## config.mk

```make
export PLATFORM = asap7
export DESIGN_NAME = subtractor_divider_ctrl
export DESIGN_NICKNAME = d
export VERILOG_FILES = /design/src/rtl/subtractor_divider_ctrl.sv
export SDC_FILE = /design/constraint.sdc
export NUM_CORES = 1
export LEC_CHECK = 0
export ABC_CLOCK_PERIOD_IN_PS = 205
export BUFFER_PORTS_ARGS = -buffer_cell BUFx2_ASAP7_75t_R
export CAP_MARGIN = 20
export CORE_MARGIN = 2.5
export CORE_UTILIZATION = 51
export CORNER = BC
export DETAILED_ROUTE_END_ITERATION = 7
export PLACE_DENSITY = 0.76
export SYNTH_ARGS = -nofsm -noshare
export SYNTH_HDL_FRONTEND = slang
export SYNTH_SLANG_ARGS = --single-unit
```

## constraint.sdc

```tcl
# times in ps, capacitances in fF
create_clock -name clk -period 205 [get_ports clk]
set_input_delay 10.25 -clock clk [delete_from_list [all_inputs] [get_ports clk]]
set_output_delay 10.25 -clock clk [all_outputs]
set_load 10 [all_outputs]
```

## src/rtl/subtractor_divider_ctrl.sv

```systemverilog
// Sequential restoring divider: one trial subtraction per clock on a shared
// borrow-out subtractor, N iterations per operation, result with a done pulse.

// Ripple-borrow subtractor: diff = a - b - bin, bout set when the result underflows.
module subtractor #(
  parameter int unsigned W = 5
) (
  input  logic [W-1:0] a,
  input  logic [W-1:0] b,
  input  logic         bin,
  output logic [W-1:0] diff,
  output logic         bout
);

  // Bit-serial borrow chain, evaluated LSB first within one block.
  always_comb begin
    logic [W:0] brw;
    brw     = '0;
    diff    = '0;
    brw[0]  = bin;
    for (int i = 0; i < int'(W); i++) begin
      diff[i]  = a[i] ^ b[i] ^ brw[i];
      brw[i+1] = (~a[i] & b[i]) | (~(a[i] ^ b[i]) & brw[i]);
    end
    bout = brw[W];
  end

endmodule

module subtractor_divider_ctrl #(
  parameter int unsigned N = 4
) (
  input  logic         clk,
  input  logic         rst,
  input  logic         start,
  input  logic [N-1:0] dividend,
  input  logic [N-1:0] divisor,
  output logic         busy,
  output logic         done,
  output logic [N-1:0] quotient,
  output logic [N-1:0] remainder,
  output logic         div_zero
);

  localparam int unsigned CW = $clog2(N) + 1;
  localparam int unsigned SW = N + 1;

  typedef enum logic [1:0] {
    IDLE = 2'd0,
    RUN  = 2'd1,
    DONE = 2'd2
  } state_t;

  state_t state;
  state_t state_next;

  // Working registers: Q shifts dividend bits out / quotient bits in, R is the
  // partial remainder, D holds the divisor for the whole operation.
  logic [N-1:0]  q_reg;
  logic [N-1:0]  r_reg;
  logic [N-1:0]  d_reg;
  logic [CW-1:0] cnt;

  logic [N-1:0]  q_next;
  logic [N-1:0]  r_next;
  logic [N-1:0]  d_next;
  logic [CW-1:0] cnt_next;
  logic [N-1:0]  quotient_next;
  logic [N-1:0]  remainder_next;
  logic          div_zero_next;
  logic          busy_next;
  logic          done_next;

  logic [SW-1:0] sub_a;
  logic [SW-1:0] sub_b;
  logic [N-1:0]  sub_diff;
  logic          unused_diff_msb;
  logic          sub_bout;

  logic          divisor_zero;
  logic          last_iter;
  logic [N-1:0]  q_step;
  logic [N-1:0]  r_step;

  // Trial operands: shift the next dividend bit into the partial remainder.
  assign sub_a = {r_reg, q_reg[N-1]};
  assign sub_b = {1'b0, d_reg};

  // The single shared subtractor; its MSB is always 0 when no borrow occurs.
  subtractor #(
    .W (SW)
  ) u_sub (
    .a    (sub_a),
    .b    (sub_b),
    .bin  (1'b0),
    .diff ({unused_diff_msb, sub_diff}),
    .bout (sub_bout)
  );

  assign divisor_zero = (divisor == '0);
  assign last_iter    = (cnt == CW'(N - 1));

  // Restoring step: keep the difference on success, restore the shifted value on borrow.
  always_comb begin
    if (sub_bout) begin
      r_step = sub_a[N-1:0];
      q_step = {q_reg[N-2:0], 1'b0};
    end else begin
      r_step = sub_diff;
      q_step = {q_reg[N-2:0], 1'b1};
    end
  end

  // State register.
  always_ff @(posedge clk) begin
    if (rst) begin
      state <= IDLE;
    end else begin
      state <= state_next;
    end
  end

  // Next-state logic.
  always_comb begin
    state_next = state;
    case (state)
      IDLE: begin
        if (start) begin
          state_next = divisor_zero ? DONE : RUN;
        end
      end
      RUN: begin
        if (last_iter) begin
          state_next = DONE;
        end
      end
      DONE: begin
        state_next = IDLE;
      end
      default: begin
        state_next = IDLE;
      end
    endcase
  end

  // Datapath and output next values, hold by default.
  always_comb begin
    q_next         = q_reg;
    r_next         = r_reg;
    d_next         = d_reg;
    cnt_next       = cnt;
    quotient_next  = quotient;
    remainder_next = remainder;
    div_zero_next  = div_zero;
    case (state)
      IDLE: begin
        if (start) begin
          if (divisor_zero) begin
            quotient_next  = '1;
            remainder_next = dividend;
            div_zero_next  = 1'b1;
          end else begin
            q_next        = dividend;
            r_next        = '0;
            d_next        = divisor;
            cnt_next      = '0;
            div_zero_next = 1'b0;
          end
        end
      end
      RUN: begin
        q_next   = q_step;
        r_next   = r_step;
        cnt_next = cnt + CW'(1);
        if (last_iter) begin
          quotient_next  = q_step;
          remainder_next = r_step;
        end
      end
      default: begin
      end
    endcase
    busy_next = (state_next == RUN);
    done_next = (state_next == DONE);
  end

  // Datapath and registered outputs.
  always_ff @(posedge clk) begin
    if (rst) begin
      q_reg     <= '0;
      r_reg     <= '0;
      d_reg     <= '0;
      cnt       <= '0;
      quotient  <= '0;
      remainder <= '0;
      div_zero  <= 1'b0;
      busy      <= 1'b0;
      done      <= 1'b0;
    end else begin
      q_reg     <= q_next;
      r_reg     <= r_next;
      d_reg     <= d_next;
      cnt       <= cnt_next;
      quotient  <= quotient_next;
      remainder <= remainder_next;
      div_zero  <= div_zero_next;
      busy      <= busy_next;
      done      <= done_next;
    end
  end

endmodule

```

; ---- Yosys cells after proc, flatten, opt, wreduce, memory -nomap -nowiden
; Cells that the tools add are included.
[totals]
register_bits = 28
wordCells = 77
[op_classes]
add_sub_neg = 1
eq_ne = 8
n_mux = 24
bitwise = 27
reduce_logical = 7
[op_table]
columns = cell, n
row1 = two-way mux 4 bit, 11
row2 = case mux 4 bit (2 select lines), 4
row3 = NOT 1 bit, 9
row4 = bitwise AND 1 bit, 8
row5 = "inequality test 2 bit, second input constant", 4
row6 = XOR 1 bit, 7
row7 = two-way mux 2 bit, 3
row8 = two-way mux 3 bit, 2
row9 = case mux 3 bit (2 select lines), 1
row10 = AND reduction 3 bit, 2
row11 = "equality test 2 x 1 -> 1 bit, second input constant", 2
row12 = zero test 4 bit, 1
row13 = case mux 2 bit (2 select lines), 1
row14 = AND reduction 4 bit, 1
row15 = "adder 3 x 1 -> 3 bit, second input constant", 1
row16 = "equality test 3 x 2 -> 1 bit, second input constant", 1
row17 = OR 1 bit, 3
row18 = "equality test 2 bit, second input constant", 1
row19 = zero test 2 bit, 1
row20 = two-way mux 1 bit, 2
row21 = AND reduction 2 bit, 1
row22 = nonzero test 2 bit, 1

; ---- Longest topological paths before layout
; Gate-level depths: netlist of the first run.
[depth]
ltp_word = 12
mapped_depth = 10
depth_no_buf = 10

; ---- By module
; From an unflattened synthesis of the first run, not the netlist that was laid out.
[hier_totals]
cells_unflattened = 171
hier_area_um2 = 22.001
[by_module_without_submodules]
columns = mod, instances, cells_per_inst, area_each_um2, seq_area_each_um2
row1 = subtractor_divider_ctrl, 1, 156, 20.252, 7.582
row2 = subtractor, 1, 15, 1.750, 0.000

; ---- Least setup slack after synthesis of the first run
; No wires, ideal clock.
[synth_path]
path_kind = flip-flop to flip-flop
start = register q_reg[3]
end = register remainder[1]
t_arrival_ps = 215.9
path_slack_ps = -26.1
path_stages_with_launch = 10
path_cell_list = DFFHQNx1 > AND2x2 > FAx1 > INVx1 > FAx1 > FAx1 > NAND2x1 > AND2x2 > OA21x2 > OA31x2
[synth_between]
elab_chain_len = 12
word_cells_on_any_way = 13
[synth_rtl]
columns = item, line_no
row1 = start: declaration, 59  ; logic [N-1:0] q_reg;
row2 = start signal: assignment, 200  ; q_reg <= q_next;
row3 = NOT 1 bit *, 23  ; brw[i+1] = (~a[i] & b[i]) | (~(a[i] ^ b[i]) & brw[i]);
row4 = bitwise AND 1 bit *, 23
row5 = bitwise AND 1 bit, 23
row6 = OR 1 bit, 23
row7 = bitwise AND 1 bit, 23
row8 = OR 1 bit, 23
row9 = bitwise AND 1 bit, 23
row10 = OR 1 bit, 23
row11 = bitwise AND 1 bit, 23
row12 = two-way mux 4 bit *, 105  ; if (sub_bout) begin
row13 = two-way mux 4 bit *, 175  ; if (last_iter) begin
row14 = case mux 4 bit (2 select lines) *, 155  ; case (state)
row15 = end signal: assignment, 205  ; remainder <= remainder_next;
row16 = end: declaration, 41  ; output logic [N-1:0] remainder,
; Every way passes the cells marked *; elsewhere a longest branch is shown, timed or not. The select of a mux whose other input is x is not followed.
; A chain may end at the register's enable or synchronous reset.

; ---- Worst setup path in the final report of the first run
[layout_path]
start = register d_reg[0]
end = register remainder[0]
[layout_between]
elab_chain_len = 11
word_cells_on_any_way = 12
[layout_rtl]
columns = item, line_no
row1 = start: declaration, 61  ; logic [N-1:0] d_reg;
row2 = start signal: assignment, 202  ; d_reg <= d_next;
row3 = bitwise AND 1 bit (2 in series), 23
row4 = OR 1 bit, 23
row5 = bitwise AND 1 bit, 23
row6 = OR 1 bit, 23
row7 = bitwise AND 1 bit, 23
row8 = OR 1 bit, 23
row9 = bitwise AND 1 bit, 23
row10 = two-way mux 4 bit *, 105
row11 = two-way mux 4 bit *, 175
row12 = case mux 4 bit (2 select lines) *, 155
; Marks and branches as above.

==> flow_metrics.py, run 1 <==
metrics = {
    "die": {
        "fp.dieArea_um2": 130,
        "core.rowCount": 22,
        "io_pins": 22,
        "core_area_um2": 37.5,
        "die_w_um": 11.4,
        "die_y_um": 11.4,
        "start_util": 0.556,
    },
    "clock_network": {
        "cts_root_buffer": "BUFx2",
        "cts.sinks": 26,
        "cts.path.max_buffers": 2,
        "clk_pin_slew_ps": 36,
        "cts_buffers": 3,
        "post-cts-setup-buffers": 0,
        "cts_resized": 0,
        "ctsHtreeMaxLevel": 1,
        "clkLatencyLatePin_ps": 39,
        "cts_tree": "done",
    },
    "setup_path": {
        "crit_chain": "INVx1, AND2x2, FAx1, INVx1, FAx1, FAx1, AO21x1, XOR2x2, AO21x1, OA211x2",
        "endpoint_kind": "flip-flop",
        "cp-start-kind": "flip-flop",
        "reg2reg_slack_ps": -30,
        "critPathSlowestCell": "DFFHQNx1",
        "cp.required_ps": 235,
        "crit_type": "reg2reg",
        "critPathMostFrequentCell": "FAx1",
        "cp_slowest_stage_delay_ps": 44,
        "reg2reg_depth": 10,
        "cp_data_arrival_time_ps": 266,
        "path_max_fanout": 3,
    },
    "grt": {
        "grt-ovfl-total": 0,
        "grt_use_total": 0.0381,
        "grt_pass1_wl_um": 628,
        "grt_max_degree": 21,
        "grt_pass1_vias": 1366,
    },
    "power": {
        "power.total_mw": 0.424,
        "p_leak_nw": 15.1,
        "switching_share": 0.320,
        "p_comb_frac": 0.287,
        "p_int_mw": 0.288,
        "peakVddDrop_mv": 4.66,
        "clkPwrFrac": 0.201,
        "p_seq_frac": 0.513,
        "netSwitchingPower_mw": 0.136,
        "powerDensity_mw_per_mm2": 17600,
    },
    "timing": {
        "max_freq_ghz": 4.25,
        "fin_ws_ps": -30.4,
        "maxSlewHeadroom": 0.768,
        "tightest_slew_ps": 74.3,
        "final-setup-viol-count": 10,
        "hold_ws_ps": 1.44,
        "skew_ps": 4.53,
        "hold_viol": 0,
        "period_share": 1.15,
        "final-max-slew-violation-count": 0,
        "fin_crit_ps": 235,
        "rsz0062_at_grt": "yes",
    },
    "route": {
        "dr.pass1.iters": 2,
        "routedWlPerCell_um": 1.76,
        "drt_iter0_drc": 31,
        "viasPerCell": 6.37,
        "ant_nets": 0,
        "drc": 0,
        "routed_wl_um": 397,
        "num_vias": 1433,
    },
    "synth": {
        "async_reset_ff_frac": 0,
        "synth-main-ff-cell": "DFFHQNx1",
        "netlist_top_cells_area": "DFFHQNx1, OA211x2, AOI21x1",
        "ys_warn_count": 1,
        "synth_top_area_share": 0.363,
        "synthesis.nets": 165,
        "syn_inst": 151,
        "ys_types": 32,
        "synth.avg_cell_area_um2": 0.138,
        "yosysSeqAreaShare": 0.363,
        "synth_seq_cells": 26,
        "syn_area_um2": 20.9,
        "yosysTopAreaCell": "DFFHQNx1",
    },
    "final_layout": {
        "drive_above_1_share": 0.436,
        "n_fill_cell": 209,
        "area_growth_pct": 15.6,
        "instances_no_fill": 225,
        "num-nets-final": 196,
        "diodes": 0,
    },
    "status": {
        "status": "finished, violations left",
        "violations": "negative setup slack",
    },
    "placed_design": {
        "numPlacedInstances": 216,
        "port-buffer-count": 21,
        "dpl.hpwl_um": 321,
        "post-place-ws_ps": -33.4,
        "gp_congestion": 0.472,
    },
    "hold_path": {
        "whs_path_depth": 3,
        "hold_class": "in2reg",
    },
    "job": {
        "maxCapViolCount": 0,
    },
}
-- through the flow --
| stage | setup TNS [ps] | cell area (um2) | util |
|---|---|---|---|
| after floorplan | -175 | 20.9 | - |
| after global placement | -212 | 23.5 | 0.625 |
| after detailed placement | -285 | 23.5 | 0.625 |
| after CTS | -285 | 24.1 | 0.643 |
| after global routing | -374 | 24.1 | 0.643 |
| final | -259 | 24.1 | 0.643 |
-- critical path, delay by kind of cell, from the launching register on --
| family | cells | cell delay [ps] |
|---|---|---|
| AOI/OAI and AO/OA | 3 | 54 |
| and+or+nand+nor | 1 | 17 |
| DFF | 1 | 44 |
| adders and majority gates | 3 | 65 |
| xor gates and xnor gates | 1 | 25 |
| buffers and inverters | 2 | 23 |
-- cells in the mapped netlist (all sizes together), types with 3 or more instances --
cell type / n
DFFHQN: 26
INV: 18
OA211: 10
AND2: 9
AO21: 9
AOI21: 9
BUF: 9
NAND2: 9
OR3: 8
NOR2: 7
OA21: 6
AND4: 5
OA31: 4
OR2: 4
AOI211: 3
FA: 3
-- routing by layer --
metal  global-route usage  share of wire  wire length (um)
M7                      0              0                 0
M6                      0              0                 0
M5                 0.0143          0.043                17
M4                 0.0143          0.078                31
M3                 0.0793           0.51               202
M2                 0.0758           0.37               146
-- path summary, 6_finish.rpt --
kind | from | endpoint
worst max-delay path | d_reg[0]$_SDFFE_PP0P_ | remainder[0]$_SDFFE_PP0P_
worst min-delay path | rst | cnt[0]$_SDFFE_PP0P_
worst max register to register | d_reg[0]$_SDFFE_PP0P_ | remainder[0]$_SDFFE_PP0P_
worst min register to register | quotient[3]$_SDFFE_PP0P_ | quotient[3]$_SDFFE_PP0P_
-- power groups by stage --
stage	registers [mW]	logic, mW	clock network [mW]
2_1_floorplan	0.222	0.100	0
3_3_place_gp	0.224	0.118	0
3_5_place_dp	0.224	0.120	0
4_1_cts	0.217	0.122	0.0862
5_1_grt	0.218	0.127	0.0894
6_report	0.217	0.121	0.0850
-- area by class of cell --
cell class / count / area, um2 / area share
Multi-Input combinational cell: 98 / 11.4 / 0.474
Sequential cell: 26 / 7.58 / 0.314
Timing Repair Buffer: 35 / 2.68 / 0.111
Tap cell: 44 / 1.28 / 0.0532
Inverter: 18 / 0.846 / 0.0350
Clock buffer: 3 / 0.219 / 0.00906
Clock inverter: 1 / 0.0729 / 0.00302
-- cells by family after synthesis --
logic type               count (synthesis)  synth area share
XOR/XNOR                                 2            0.0154
buffers and inverters                   27            0.0887
adder cells (fa/ha/maj)                  3            0.0293
AO/OA/AOI/OAI                           44             0.263
AND/OR/NAND/NOR                         49             0.241
flip-flops                              26             0.363
-- placed cells by master (no fill, tap or decap), drive strengths merged, types with 2 or more instances in the layout --
cell | netlist | routed
NOR2 | 7 | 7
INV | 18 | 19
OA21 | 6 | 6
OA211 | 10 | 10
FA | 3 | 3
NAND2 | 9 | 9
AND2 | 9 | 9
AOI211 | 3 | 3
AO21 | 9 | 9
AND3 | 2 | 2
AND4 | 5 | 5
NOR3 | 2 | 2
OR3 | 8 | 8
AOI21 | 9 | 9
BUF | 9 | 38
OR2 | 4 | 4
DFFHQN | 26 | 26
NAND3 | 2 | 2
OA31 | 4 | 4
-- timing repair --
action,4_1_cts,5_1_grt
pin swaps,11,1
endpoints found under the hold margin,13,0
endpoints found under the setup margin,10,10
hold buffers,5,0
(Power assumes the default switching activity.)
==> run 2: changes to the inputs <==
==> config.mk (replaced) <==
export PLATFORM = asap7
export DESIGN_NAME = subtractor_divider_ctrl
export DESIGN_NICKNAME = d
export VERILOG_FILES = /design/src/rtl/subtractor_divider_ctrl.sv
export SDC_FILE = /design/constraint.sdc
export NUM_CORES = 1
export LEC_CHECK = 0
export ABC_CLOCK_PERIOD_IN_PS = 230
export BUFFER_PORTS_ARGS = -buffer_cell BUFx2_ASAP7_75t_R
export CAP_MARGIN = 20
export CELL_PAD_IN_SITES_DETAIL_PLACEMENT = 1
export CELL_PAD_IN_SITES_GLOBAL_PLACEMENT = 1
export CORE_MARGIN = 0.75
export CORE_UTILIZATION = 45
export CORNER = BC
export DETAILED_ROUTE_END_ITERATION = 7
export PLACE_DENSITY_LB_ADDON = 0.1
export SYNTH_ARGS = -nofsm -noshare
export SYNTH_HDL_FRONTEND = slang
export SYNTH_SLANG_ARGS = --single-unit
==> constraint.sdc (replaced) <==
# times in ps, capacitances in fF
create_clock -name clk -period 230 [get_ports clk]
set_input_delay 11.5 -clock clk [delete_from_list [all_inputs] [get_ports clk]]
set_output_delay 11.5 -clock clk [all_outputs]
set_load 10 [all_outputs]
==> run 2 against run 1 <==
The flow still finishes with violations (negative setup slack). Via count shrank 0.98%. First-iteration DRC count shrank 52%. Sequential share of layout area grew 0.21 points. Highest routed layer unchanged.
==> flow_metrics.py, run 2 (synthesis results as in run 1) <==
metrics = {
    "clock_network": {
        "ctsHtreeMaxLevel": 1,
        "post-cts-setup-buffers": 0,
        "cts.path.max_buffers": 2,
        "cts_root_buffer": "BUFx2",
        "cts_tree": "done",
        "clk_pin_slew_ps": 32,
        "clkLatencyLatePin_ps": 38,
        "cts.sinks": 26,
        "cts_resized": 0,
        "cts_buffers": 3,
    },
    "route": {
        "drt-m2-wl_um": 159,
        "wl_m3_um": 207,
        "drc": 0,
        "drt_iter0_drc": 15,
        "num_vias": 1419,
        "routed-wl-m4_um": 25,
        "ant_nets": 0,
        "dr.pass1.iters": 2,
        "viasPerCell": 6.25,
        "routed_wl_um": 402,
        "routedWlPerCell_um": 1.77,
    },
    "setup_path": {
        "cp.required_ps": 256,
        "reg2reg_from": "d_reg[0]$_SDFFE_PP0P_",
        "endpoint_kind": "flip-flop",
        "cp_data_arrival_time_ps": 262,
        "reg2reg_slack_ps": -6,
        "regToRegEndpoint": "r_reg[0]$_SDFFE_PP0P_",
        "reg2reg_depth": 11,
        "crit_type": "reg2reg",
        "cp-start-kind": "flip-flop",
        "path_max_fanout": 3,
    },
    "placed_design": {
        "gp_congestion": 0.515,
        "dpl.hpwl_um": 305,
        "place_area_um2": 23.4,
        "port-buffer-count": 21,
        "post-place-ws_ps": -7.46,
    },
    "final_layout": {
        "final_area_um2": 24.0,
        "mostFrequentLayoutCells": "BUFx2, DFFHQNx1, INVx1",
        "n_fill_cell": 330,
        "diodes": 0,
        "seq_area_um2": 7.58,
        "num-nets-final": 193,
        "final_common_cell": "BUFx2",
        "multi_input_area_um2": 11.4,
        "area_growth_pct": 14.8,
        "drive_above_1_share": 0.424,
    },
    "power": {
        "powerDensity_mw_per_mm2": 15400,
        "peakVddDrop_mv": 3.02,
        "p_int_mw": 0.253,
        "p_seq_frac": 0.523,
        "power.total_mw": 0.369,
        "clkPwrFrac": 0.187,
        "p_comb_frac": 0.290,
        "netSwitchingPower_mw": 0.117,
        "p_leak_nw": 14.6,
        "switching_share": 0.316,
    },
    "grt": {
        "grt-ovfl-total": 0,
        "grt_max_degree": 21,
        "grt_use_total": 0.0775,
        "grt_pass1_wl_um": 664,
        "grt_pass1_vias": 1417,
    },
    "timing": {
        "skew_ps": 3.92,
        "fin_ws_ps": -6.07,
        "tightest_slew_ps": 80.3,
        "final-setup-viol-count": 7,
        "maxSlewHeadroom": 0.749,
        "hold_viol": 0,
        "rsz0062_at_grt": "yes",
        "fin_crit_ps": 236,
        "setup_tns_ps": -21.1,
        "final-max-slew-violation-count": 0,
        "max_freq_ghz": 4.24,
        "period_share": 1.03,
    },
    "die": {
        "start_util": 0.455,
        "fp.dieArea_um2": 69.1,
        "core_area_um2": 45.9,
        "io_pins": 22,
        "die_y_um": 8.31,
        "die_w_um": 8.31,
        "core.rowCount": 25,
    },
    "hold_path": {
        "hold_end": "remainder[2]$_SDFFE_PP0P_",
        "min_from": "dividend[2]",
        "whs_path_depth": 3,
        "hold_class": "in2reg",
    },
    "job": {
        "maxCapViolCount": 0,
    },
    "status": {
        "status": "finished, violations left",
        "violations": "negative setup slack",
    },
}
-- run 2: cell count changes in the layout (fill, tap and decap cells not counted), sizes merged --
cell and delta:
BUF -3, INV -1
-- run 2: area by class of cell --
| type | instances | area share |
|---|---|---|
| multi-input combinational | 98 | 0.477 |
| sequential | 26 | 0.316 |
| timing repair buffer | 32 | 0.101 |
| tap | 50 | 0.0608 |
| inverter | 18 | 0.0353 |
| clock buffer | 3 | 0.00912 |
-- run 2: power groups by stage --
stage / combinational, mW / clock, mW / sequential (mW)
after detailed placement: 0.106 / 0 / 0.200
after global placement: 0.105 / 0 / 0.199
after floorplan: 0.0893 / 0 / 0.198
after CTS: 0.108 / 0.0703 / 0.193
final: 0.107 / 0.0690 / 0.193
after global routing: 0.112 / 0.0758 / 0.194
-- run 2: critical path: stages (launching register included) --
cell and delay [ps]:
DFFHQNx1 44, INVx1 9, AND2x2 17, FAx1 15, INVx1 12, FAx1 23, FAx1 29, AO21x1 22
XOR2x2 26, BUFx3 13, NAND2x1 7, AOI21x1 9
-- run 2: worst max-delay path by stage --
stage                                     start                         to  slack, ps  cells after the start
after floorplan           q_reg[3]$_SDFFE_PP0P_  remainder[1]$_SDFFE_PP0P_         -1                      9
after global placement    d_reg[0]$_SDFFE_PP0P_      q_reg[0]$_SDFFE_PP0P_         -2                     10
after detailed placement  d_reg[0]$_SDFFE_PP0P_  remainder[0]$_SDFFE_PP0P_         -7                     10
after CTS                 d_reg[0]$_SDFFE_PP0P_  remainder[0]$_SDFFE_PP0P_         -7                     10
after global routing      d_reg[0]$_SDFFE_PP0P_  remainder[0]$_SDFFE_PP0P_        -16                     10
final                     d_reg[0]$_SDFFE_PP0P_      r_reg[0]$_SDFFE_PP0P_         -6                     11
-- run 2: stage by stage --
| step | util | hold slack [ps] | std cells |
|---|---|---|---|
| floorplan | - | 19.0 | 151 |
| global placement | 0.509 | 35.1 | 219 |
| detailed placement | 0.509 | 35.3 | 219 |
| CTS | 0.520 | 1.83 | 226 |
| global route | 0.522 | 0.323 | 227 |
| finish | 0.522 | 2.11 | 227 |
-- run 2: metal layers --
layer	up-vias	share of wire	GRT usage
M5	0	0.025	0.0212
M4	17	0.062	0.0189
M6	0	0	0
M7	-	0	0
M2	772	0.40	0.166
M1	561	-	-
M3	69	0.51	0.167
-- run 2: timing repair --
| item | CTS | global route |
|---|---|---|
| endpoints found under the setup margin | 9 | 10 |
| hold buffers | 4 | 1 |
| endpoints found under the hold margin | 11 | 1 |
| pin swaps | 4 | 0 |
==> run 3: changes to the inputs <==
--- a/config.mk
+++ b/config.mk
@@ -15,6 +15,7 @@
 export CORNER = BC
 export DETAILED_ROUTE_END_ITERATION = 7
 export PLACE_DENSITY_LB_ADDON = 0.1
+export REMOVE_ABC_BUFFERS = 1
 export SYNTH_ARGS = -nofsm -noshare
 export SYNTH_HDL_FRONTEND = slang
 export SYNTH_SLANG_ARGS = --single-unit
==> run 3 against run 2 <==
The flow still finishes with violations (negative setup slack). Sequential power about the same. Clock-buffer cell count up 1. Critical path type unchanged. Total power up 3.0%. Clock power up 17%.
==> flow_metrics.py, run 3 (synthesis results as in run 1) <==
metrics = {
    "job": {
        "maxCapViolCount": 0,
    },
    "route": {
        "drt-m2-wl_um": 147,
        "routed-wl-m4_um": 18,
        "num_vias": 1397,
        "viasPerCell": 6.21,
        "wl_m3_um": 201,
        "drt_iter0_drc": 13,
        "dr.pass1.iters": 2,
        "routedWlPerCell_um": 1.69,
        "drc": 0,
        "routed_wl_um": 380,
        "ant_nets": 0,
    },
    "timing": {
        "setup_tns_ps": -38.2,
        "hold_ws_ps": 2.52,
        "hold_viol": 0,
        "maxSlewHeadroom": 0.740,
        "skew_ps": 3.44,
        "final-setup-viol-count": 9,
        "tightest_slew_ps": 83.1,
        "rsz0062_at_grt": "yes",
        "max_freq_ghz": 4.21,
        "fin_ws_ps": -7.33,
        "period_share": 1.03,
        "final-max-slew-violation-count": 0,
        "fin_crit_ps": 237,
    },
    "setup_path": {
        "crit_type": "reg2reg",
        "crit_chain": "INVx1, AND2x2, FAx1, INVx1, FAx1, FAx1, AO21x1, XOR2x2, AO21x1, OA211x2",
        "reg2reg_slack_ps": -7,
        "crit_family": "adder cells",
        "path_max_fanout": 3,
        "cp_data_arrival_time_ps": 267,
        "reg2reg_depth": 10,
        "regToRegEndpoint": "remainder[0]$_SDFFE_PP0P_",
        "cp_slowest_stage_delay_ps": 43,
        "cp.required_ps": 259,
        "cp.buffers_inverters": 2,
        "reg2reg_from": "d_reg[0]$_SDFFE_PP0P_",
        "critPathSlowestCell": "DFFHQNx1",
        "endpoint_kind": "flip-flop",
        "cp-start-kind": "flip-flop",
        "critPathMostFrequentCell": "FAx1",
    },
    "clock_network": {
        "post-cts-setup-buffers": 0,
        "clkLatencyLatePin_ps": 38,
        "cts_buffers": 3,
        "clk_pin_slew_ps": 33,
        "cts_root_buffer": "BUFx2",
        "cts.path.max_buffers": 2,
        "ctsHtreeMaxLevel": 1,
        "cts.sinks": 26,
        "cts_resized": 0,
        "cts_tree": "done",
    },
    "final_layout": {
        "instances_no_fill": 225,
        "area_growth_pct": 14.2,
        "multi_input_area_um2": 11.4,
        "final_util": 0.519,
        "seq_area_um2": 7.58,
        "mostFrequentLayoutCells": "BUFx2, DFFHQNx1, INVx1",
        "diodes": 0,
        "drive_above_1_share": 0.417,
        "final_common_cell": "BUFx2",
        "num-nets-final": 190,
        "n_fill_cell": 326,
    },
    "grt": {
        "grt_max_degree": 21,
        "grt-ovfl-total": 0,
        "grt_use_total": 0.0754,
        "grt_pass1_wl_um": 646,
        "grt_pass1_vias": 1431,
    },
    "hold_path": {
        "min_from": "dividend[1]",
        "whs_path_depth": 3,
        "hold_end": "remainder[1]$_SDFFE_PP0P_",
        "hold_class": "in2reg",
    },
    "power": {
        "peakVddDrop_mv": 2.85,
        "powerDensity_mw_per_mm2": 15900,
        "p_seq_frac": 0.507,
        "p_comb_frac": 0.280,
        "p_int_mw": 0.262,
        "power.total_mw": 0.380,
        "p_leak_nw": 14.5,
        "clkPwrFrac": 0.213,
        "switching_share": 0.310,
        "netSwitchingPower_mw": 0.118,
    },
    "die": {
        "die_y_um": 8.31,
        "start_util": 0.455,
        "die_w_um": 8.31,
        "fp.dieArea_um2": 69.1,
        "core_area_um2": 45.9,
        "io_pins": 22,
        "core.rowCount": 25,
    },
    "placed_design": {
        "gp_congestion": 0.504,
        "port-buffer-count": 21,
        "numPlacedInstances": 218,
        "dpl.hpwl_um": 297,
    },
    "status": {
        "status": "finished, violations left",
        "violations": "negative setup slack",
    },
}
[run 3: changes by cell type in the layout (fill, tap and decap cells not counted)]
cell,before,now
BUFx2,29,27
BUFx3,6,5
BUFx4f,0,1
[run 3: worst max-delay path by stage]
stage | from | endpoint | cells after the start
2_1_floorplan | q_reg[3]$_SDFFE_PP0P_ | remainder[1]$_SDFFE_PP0P_ | 9
3_3_place_gp | d_reg[0]$_SDFFE_PP0P_ | remainder[0]$_SDFFE_PP0P_ | 10
3_5_place_dp | d_reg[0]$_SDFFE_PP0P_ | q_reg[0]$_SDFFE_PP0P_ | 10
4_1_cts | d_reg[0]$_SDFFE_PP0P_ | remainder[2]$_SDFFE_PP0P_ | 10
5_1_grt | d_reg[0]$_SDFFE_PP0P_ | remainder[1]$_SDFFE_PP0P_ | 11
6_report | d_reg[0]$_SDFFE_PP0P_ | remainder[0]$_SDFFE_PP0P_ | 10
[run 3: repair_timing]
item | CTS | global route
hold buffers | 3 | 0
hold endpoints to repair | 11 | 0
endpoints found under the setup margin | 9 | 10
pin swaps | 2 | 2
[run 3: cell type report]
cell class              count  area share
multi-input cells          98       0.480
flip-flops and latches     26       0.318
repair buffers             29      0.0917
well taps                  50      0.0611
inverters                  18      0.0355
clock buffers               4      0.0141
[run 3: stage by stage]
stage	cell area [um2]	setup WS, ps
2_1_floorplan	19.9	-1.26
3_3_place_gp	23.3	-1.26
3_5_place_dp	23.3	-8.18
4_1_cts	23.9	-7.83
5_1_grt	23.9	-19.4
6_report	23.9	-7.33
[run 3: layer usage]
layer	GRT usage	part of all wire
M5	0.0218	0.037
M3	0.165	0.53
M7	0	0
M4	0.0177	0.047
M2	0.158	0.39
M6	0	0
[run 3: power by group through the flow]
stage	logic (mW)	registers, mW	clock network, mW
final	0.107	0.193	0.0810
after global routing	0.112	0.194	0.0879
after CTS	0.107	0.193	0.0830
after detailed placement	0.106	0.199	0
after global placement	0.105	0.199	0
after floorplan	0.0794	0.200	0
[run 3: worst register-to-register path: stages, from the launching register on]
cell	delay, ps
DFFHQNx1	43
INVx1	9
AND2x2	18
FAx1	15
INVx1	12
FAx1	22
FAx1	29
AO21x1	24
XOR2x2	25
AO21x1	14
OA211x2	18
